## src/rtl/data_mem_ctrl.sv

```systemverilog
`default_nettype none
// ============================================================================
// Module      : data_mem_ctrl
// Description : Byte-addressed little-endian data RAM with a valid/ready
//               request port. It supports byte/half/word(/dword) accesses,
//               sign- or zero-extended loads, registered read data and
//               range/size error reporting.
//               Build option DMEM_MISALIGN_EN: when defined, a misaligned
//               access that crosses a row is split into two beats by a small
//               IDLE/SPLIT FSM. When undefined, any misaligned access is
//               reported as an error and req_ready is tied high.
// Ports       : clk, rst_n (async, active-low)
//               cs, req_valid, req_ready    - request handshake
//               we, size, sign_ext, addr, wdata - request payload
//               rsp_valid, rdata, err       - one-cycle response strobe + data
// Revision    : 1.0 - initial release
// ============================================================================
module data_mem_ctrl #(
    parameter int DATA_W = 32,
    parameter int DEPTH  = 256,
    parameter int ADDR_W = 32
) (
    input  logic              clk,
    input  logic              rst_n,
    input  logic              cs,
    input  logic              req_valid,
    output logic              req_ready,
    input  logic              we,
    input  logic [1:0]        size,
    input  logic              sign_ext,
    input  logic [ADDR_W-1:0] addr,
    input  logic [DATA_W-1:0] wdata,
    output logic              rsp_valid,
    output logic [DATA_W-1:0] rdata,
    output logic              err
);
    localparam int LANES = DATA_W / 8;
    localparam int LB    = $clog2(LANES);
    localparam int ROWS  = DEPTH / LANES;
    localparam int ROW_W = (ROWS > 1) ? $clog2(ROWS) : 1;

    typedef enum logic [0:0] {
        IDLE  = 1'b0,
        SPLIT = 1'b1
    } state_t;

    state_t state_q, state_d;

    // Storage is deliberately not reset.
    logic [DATA_W-1:0] mem_q [ROWS];

    // Context of a split access, held for its second beat.
    logic [LB-1:0]     lane0_q;
    logic [ROW_W-1:0]  row1_q;
    logic [3:0]        nbytes_q;
    logic              we_q;
    logic              sext_q;
    logic [DATA_W-1:0] wdata_q;
    logic [DATA_W-1:0] rbuf_q;     // load bytes gathered in the first beat

    logic              rsp_valid_q;
    logic              err_q;
    logic [DATA_W-1:0] rdata_q;

    // ------------------------------------------------------------------
    // Request decode
    // ------------------------------------------------------------------
    logic [3:0]        w_nbytes;
    logic [ADDR_W:0]   w_last;
    logic              w_in_range;
    logic              w_size_ok;
    logic              w_legal;
    logic              w_accept;
    logic              w_go_split;
    logic              w_in_split;
    logic [ROW_W-1:0]  w_row0;

    assign w_nbytes   = 4'd1 << size;
    // Last byte address computed one bit wider so that high addresses never wrap.
    assign w_last     = {1'b0, addr} + (ADDR_W+1)'(w_nbytes) - (ADDR_W+1)'(1);
    assign w_in_range = (w_last < (ADDR_W+1)'(DEPTH));
    assign w_size_ok  = ({30'd0, size} <= 32'(LB));
    assign w_row0     = addr[LB +: ROW_W];
    assign w_in_split = (state_q == SPLIT);

`ifdef DMEM_MISALIGN_EN
    logic [LB+1:0] w_span_end;
    assign w_span_end = (LB+2)'(addr[LB-1:0]) + (LB+2)'(w_nbytes);
    assign w_legal    = w_size_ok & w_in_range;
    assign w_go_split = w_accept & w_legal & (w_span_end > (LB+2)'(LANES));
    assign req_ready  = ~w_in_split;
`else
    // Without split support the FSM never leaves IDLE and collapses away.
    logic [LB-1:0] w_mis;
    assign w_mis      = addr[LB-1:0] & (w_nbytes[LB-1:0] - LB'(1));
    assign w_legal    = w_size_ok & w_in_range & (w_mis == '0);
    assign w_go_split = 1'b0;
    assign req_ready  = 1'b1;
`endif

    assign w_accept = cs & req_valid & req_ready;

    // ------------------------------------------------------------------
    // Current beat context: live request in IDLE, saved request in SPLIT
    // ------------------------------------------------------------------
    logic [LB-1:0]     w_cur_lane0;
    logic [ROW_W-1:0]  w_cur_row;
    logic [3:0]        w_cur_nbytes;
    logic              w_cur_we;
    logic              w_cur_sext;
    logic [DATA_W-1:0] w_cur_wdata;

    always_comb begin
        if (w_in_split) begin
            w_cur_lane0  = lane0_q;
            w_cur_row    = row1_q;
            w_cur_nbytes = nbytes_q;
            w_cur_we     = we_q;
            w_cur_sext   = sext_q;
            w_cur_wdata  = wdata_q;
        end else begin
            w_cur_lane0  = addr[LB-1:0];
            w_cur_row    = w_row0;
            w_cur_nbytes = w_nbytes;
            w_cur_we     = we;
            w_cur_sext   = sign_ext;
            w_cur_wdata  = wdata;
        end
    end

    // ------------------------------------------------------------------
    // Byte k of the access lives in lane (lane0 + k). A carry out of the
    // lane field means the byte belongs to the next row, i.e. the second
    // beat; otherwise it belongs to the first (or only) beat.
    // ------------------------------------------------------------------
    logic [LB:0]       w_lane_full [LANES];
    logic [LANES-1:0]  w_act;
    logic [DATA_W-1:0] w_row_data;
    logic [DATA_W-1:0] w_asm;
    logic [DATA_W-1:0] w_ext;
    logic              w_sign;

    always_comb begin
        w_act      = '0;
        w_row_data = mem_q[w_cur_row];
        w_asm      = rbuf_q;
        w_ext      = '0;
        w_sign     = 1'b0;
        for (int k = 0; k < LANES; k++) begin
            w_lane_full[k] = (LB+1)'(k) + {1'b0, w_cur_lane0};
            w_act[k]       = (k < int'(w_cur_nbytes)) && (w_lane_full[k][LB] == w_in_split);
            if (w_act[k]) begin
                w_asm[8*k +: 8] = w_row_data[8*w_lane_full[k][LB-1:0] +: 8];
            end
        end
        for (int k = 0; k < LANES; k++) begin
            if (k == int'(w_cur_nbytes) - 1) begin
                w_sign = w_asm[8*k+7];
            end
        end
        for (int k = 0; k < LANES; k++) begin
            w_ext[8*k +: 8] = (k < int'(w_cur_nbytes)) ? w_asm[8*k +: 8]
                                                       : {8{w_cur_sext & w_sign}};
        end
    end

    // ------------------------------------------------------------------
    // Storage write: the bytes active in this beat of a legal store
    // ------------------------------------------------------------------
    logic w_mem_we;
    assign w_mem_we = w_cur_we & (w_in_split | (w_accept & w_legal));

    always_ff @(posedge clk) begin
        if (w_mem_we) begin
            for (int k = 0; k < LANES; k++) begin
                if (w_act[k]) begin
                    mem_q[w_cur_row][8*w_lane_full[k][LB-1:0] +: 8] <= w_cur_wdata[8*k +: 8];
                end
            end
        end
    end

    // ------------------------------------------------------------------
    // FSM
    // ------------------------------------------------------------------
    always_ff @(posedge clk or negedge rst_n) begin
        if (!rst_n) begin
            state_q <= IDLE;
        end else begin
            state_q <= state_d;
        end
    end

    always_comb begin
        state_d = state_q;
        unique case (state_q)
            IDLE:    if (w_go_split) state_d = SPLIT;
            SPLIT:   state_d = IDLE;
            default: state_d = IDLE;
        endcase
    end

    // ------------------------------------------------------------------
    // Response and split context registers
    // ------------------------------------------------------------------
    always_ff @(posedge clk or negedge rst_n) begin
        if (!rst_n) begin
            rsp_valid_q <= 1'b0;
            err_q       <= 1'b0;
            rdata_q     <= '0;
            lane0_q     <= '0;
            row1_q      <= '0;
            nbytes_q    <= '0;
            we_q        <= 1'b0;
            sext_q      <= 1'b0;
            wdata_q     <= '0;
            rbuf_q      <= '0;
        end else begin
            rsp_valid_q <= 1'b0;
            if (w_in_split) begin
                rsp_valid_q <= 1'b1;
                err_q       <= 1'b0;
                rdata_q     <= w_cur_we ? '0 : w_ext;
            end else if (w_accept) begin
                if (!w_legal) begin
                    rsp_valid_q <= 1'b1;
                    err_q       <= 1'b1;
                    rdata_q     <= '0;
                end else if (w_go_split) begin
                    lane0_q  <= addr[LB-1:0];
                    row1_q   <= w_row0 + ROW_W'(1);
                    nbytes_q <= w_nbytes;
                    we_q     <= we;
                    sext_q   <= sign_ext;
                    wdata_q  <= wdata;
                    rbuf_q   <= w_asm;
                end else begin
                    rsp_valid_q <= 1'b1;
                    err_q       <= 1'b0;
                    rdata_q     <= we ? '0 : w_ext;
                end
            end
        end
    end

    assign rsp_valid = rsp_valid_q;
    assign rdata     = rdata_q;
    assign err       = err_q;

endmodule
`default_nettype wire

```

## config.mk

```make
export PLATFORM = asap7
export DESIGN_NAME = data_mem_ctrl
export DESIGN_NICKNAME = d
export VERILOG_FILES = /design/src/rtl/data_mem_ctrl.sv
export SDC_FILE = /design/constraint.sdc
export NUM_CORES = 2
export LEC_CHECK = 0
export BUFFER_PORTS_ARGS = -buffer_cell BUFx2_ASAP7_75t_R
export CAP_MARGIN = 20
export CELL_PAD_IN_SITES_DETAIL_PLACEMENT = 0
export CELL_PAD_IN_SITES_GLOBAL_PLACEMENT = 1
export CORE_UTILIZATION = 30
export CORNER = WC
export DETAILED_ROUTE_END_ITERATION = 7
export PLACE_DENSITY_LB_ADDON = 0.1
export SETUP_SLACK_MARGIN = 40.0
export SLEW_MARGIN = 25
export SYNTH_ARGS = -nofsm -noshare
export SYNTH_HDL_FRONTEND = slang
export SYNTH_SLANG_ARGS = --single-unit
```

## constraint.sdc

```tcl
# times in ps, capacitances in fF
create_clock -name clk -period 2440 [get_ports clk]
set_input_delay 0 -clock clk [delete_from_list [all_inputs] [get_ports clk]]
set_output_delay 0 -clock clk [all_outputs]
set_load 0.5 [all_outputs]
```

==> flow_metrics.env <==
export IMPL_status="finished clean"
export IMPL_critical_path_top_delay_family="buffers and inverters"
export IMPL_rows=254
export IMPL_drc=0
export IMPL_viasPerCell=10.1
export IMPL_die_area_sq_mm=0.00501
export IMPL_tightest_slew_ps=271
export IMPL_dpl_hpwl_um=37300
export IMPL_port_buffers=105
export IMPL_fill_cells=20500
export IMPL_drt_initial_drc_count=2093
export IMPL_clock_path_buffers=4
export IMPL_seq_power_share_pct=44.0
export IMPL_p_comb_share_pct=8.8
export IMPL_place_congestion=0.587
export IMPL_cts_setup_buffers=0
export IMPL_register_area_sq_um=610
export IMPL_wirelength_um=55400
export IMPL_start_util_pct=30.1
export IMPL_power_density_mw_per_mm2=1190
export IMPL_dp_cells=10100
export IMPL_cp_max_fo=57
export IMPL_fin_area_sq_mm=0.00151
export IMPL_ys_flop_type="DFFHQNx1"
export IMPL_synth_seq_cells=2082
export IMPL_synth_cell_types=47
export IMPL_grt_pass1_vias=88000
export IMPL_maxCapViolCount=0
export IMPL_critPathKind="primary input to flop"
export IMPL_syn_to_final_growth_pct=6.57
export IMPL_rsz0062_at_grt="no"
export IMPL_netlist_area_sq_mm=0.00142
export IMPL_wl_per_cell_um=5.25
export IMPL_yosysWarnings=1
export IMPL_hold_viol=0
export IMPL_die_h_um=70.8
export IMPL_path_buf_inv=5
export IMPL_core_sq_mm=0.00471
export IMPL_max_vdd_ir_drop_mv=0.612
export IMPL_htreeDepth=4
export IMPL_final_cell_count_no_fill=10600
export IMPL_final_nets=9761
export IMPL_syn_avg_cell_area_sq_um=0.145
export IMPL_grt_pass1_wl_um=72800
export IMPL_cts_root_buf="BUFx16f"
export IMPL_finalMaxSlewViolations=0
export IMPL_grt_overflow=0
export IMPL_first_pass_iters=5
export IMPL_sw_frac_of_total_pct=22.4
export IMPL_setup_tns_ps=0
export IMPL_p_int_w=0.00138
export IMPL_post_cts_resized=0
export IMPL_cts_tree="built"
export IMPL_slowest_delay_ps=145
export IMPL_drtAntennaViolNets=0
export IMPL_endpoint_kind="flop"
export IMPL_pwr_share_clk_pct=47.1
export IMPL_grt_total_usage_pct=12.6
export IMPL_syn_inst=9784
export IMPL_min_period_ps=1313
export IMPL_placed_cell_area_sq_mm=0.00142
export IMPL_multiInputGateArea_sq_um=724
export IMPL_setup_viol=0
export IMPL_final_util_pct=32.1
export IMPL_clock_skew_final_ps=17.4
export IMPL_grt_max_degree=96
export IMPL_fin_ws_ps=1127
export IMPL_vias=107000
export IMPL_fmax_ghz=0.762
export IMPL_die_width_um=70.8
export IMPL_path_cells="BUFx2 -> BUFx2 -> OR3x1 -> AND2x2 -> AOI221x1 -> AOI221x1 -> OA21x2 -> XNOR2x2 -> NAND2x1 -> NOR3x1 -> AND5x2 -> NAND2x2 -> BUFx6f -> BUFx5 -> BUFx5 -> OAI21x1 -> OA21x2"
export IMPL_yosysSeqAreaShare_pct=43.0
export IMPL_slew_headroom_pct=15.3
export IMPL_arrival_ps=1460
export IMPL_drive_above_1_share_pct=32.1
export IMPL_hold_class="primary input to flop"
export IMPL_cts_sinks=2082
export IMPL_p_leak_nw=20900
export IMPL_cts_clk_slew_worst_paths_ps=21
export IMPL_p_switching_w=0.000405
export IMPL_required_ps=2586
export IMPL_pre_cts_slack_ps=1036
export IMPL_cp_slowest_cell="BUFx5"
export IMPL_crit_path_start_kind="primary input"
export IMPL_diodes=0
export IMPL_pin_count=107
export IMPL_period_share_pct=53.8
export IMPL_async_flop_share_pct=1.63
export IMPL_clock_latency_ps=172
export IMPL_cts_buffers=136
Yosys cell counts (all sizes together) (54+ instances only):
cell	count	area share, %
OA21	1083	7.8
AOI21	1026	8.4
DFFHQN	2048	42
AO21	598	4.2
AND3	548	3.4
NAND2	714	4.4
OR3	187	1.2
OR4	212	1.5
OAI22	826	8.5
OA33	55	0.56
OA22	131	1.3
BUF	1044	5.8
AND2	198	1.2
OAI21	526	4.3
NOR2	62	0.38
INV	92	0.28
AND4	54	0.39
final cells by class:
type,instances,share of cell area (%)
multi-input cells,6565,47.8
flip-flops and latches,2082,40.3
clock buffers,223,4.95
repair buffers,777,4.90
well taps,764,1.47
inverters,92,0.276
clock inverters,18,0.143
tie cells,35,0.101
cells in the final DEF (no fill, tap or decap), drive strengths merged, types with 3 or more instances in the layout:
master     instances
AND2             198
OR2               37
INV              108
AO21             598
AOI221             4
AO31               8
OA21            1083
AO211              4
NAND3              9
NAND2            714
AO221             48
AND5              12
OR3              187
OR4              212
DFFHQN          2048
OA211             33
OR5                8
DFFASRHQN         34
AO32              50
OA31               3
OA222             26
OAI21            526
TIEHI             35
NOR2              62
AO22              33
AOI211             8
OAI22            826
NOR3               6
AOI21           1026
OA33              55
XOR2              11
XNOR2             20
AND3             548
AND4              54
AOI22             23
OA22             131
BUF             1000
routing by layer:
layer  up-vias  wire length (um)  share of wire, %  global-route usage [%]
M7           -                 0                 0                       0
M2       64500             22800                41                    30.2
M1       35400                 -                 -                       -
M5          14               953               1.7                    1.51
M3        6151             26600                48                    25.7
M6           0                50             0.090                   0.100
M4         533              4990               9.0                    3.88
worst min-delay path: stages:
cell    delay [ps]
BUFx2           23
BUFx2           40
AO32x2          49
BUFx10          38
OA21x2          39
through the flow:
stage | hold slack (ps) | power (W)
after floorplan | -28.2 | 0.000929
after global placement | 7.75 | 0.000975
after detailed placement | 7.81 | 0.000975
after CTS | 0.302 | 0.00181
after global routing | 2.31 | 0.00184
final | 15.2 | 0.00181
power groups by stage:
stage                     Sequential (W)  Clock, W  Combinational, W
after CTS                       0.000796  0.000857          0.000158
after global placement          0.000821         0          0.000153
after global routing            0.000795  0.000882          0.000164
after floorplan                 0.000821         0          0.000107
final                           0.000796  0.000852          0.000159
after detailed placement        0.000821         0          0.000154
kinds of logic (layout without fill, tap and decap cells):
kind of cell,after synthesis,count (layout),synth area share (%)
AOI/OAI and AO/OA,4487,4487,37.6
xor gates and xnor gates,31,31,0.352
buffers and inverters,1136,1110,6.08
DFF,2082,2082,43.0
other,1,35,0.00308
and+or+nand+nor,2047,2047,13.0
flip-flops by register name, summed over array words and instances, names as in the netlist:
register   count
err            1
mem_q       2048
rdata         32
rsp_valid      1
path summary, 6_finish.rpt:
| path | endpoint | from | depth (start not counted) | slack, ps |
|---|---|---|---|---|
| setup / recovery | mem_q[9][10] | addr[5] | 17 | 1127 |
| hold / removal | mem_q[21][13] | wdata[13] | 5 | 15 |
| setup reg to reg | rdata[17] | mem_q[58][7] | 14 | 1609 |
| hold reg to reg | mem_q[11][7] | mem_q[11][7] | 1 | 77 |
| max in group asynchronous | rdata[3] | rst_n | 10 | 2290 |
| min in group asynchronous | err | rst_n | 10 | 50 |
timing repair:
item / in CTS / in global routing
endpoints found under the setup margin: 0 / 0
endpoints found under the hold margin: 714 / 15
hold buffers: 156 / 3
No activity file was read; power rests on OpenSTA's default activity.
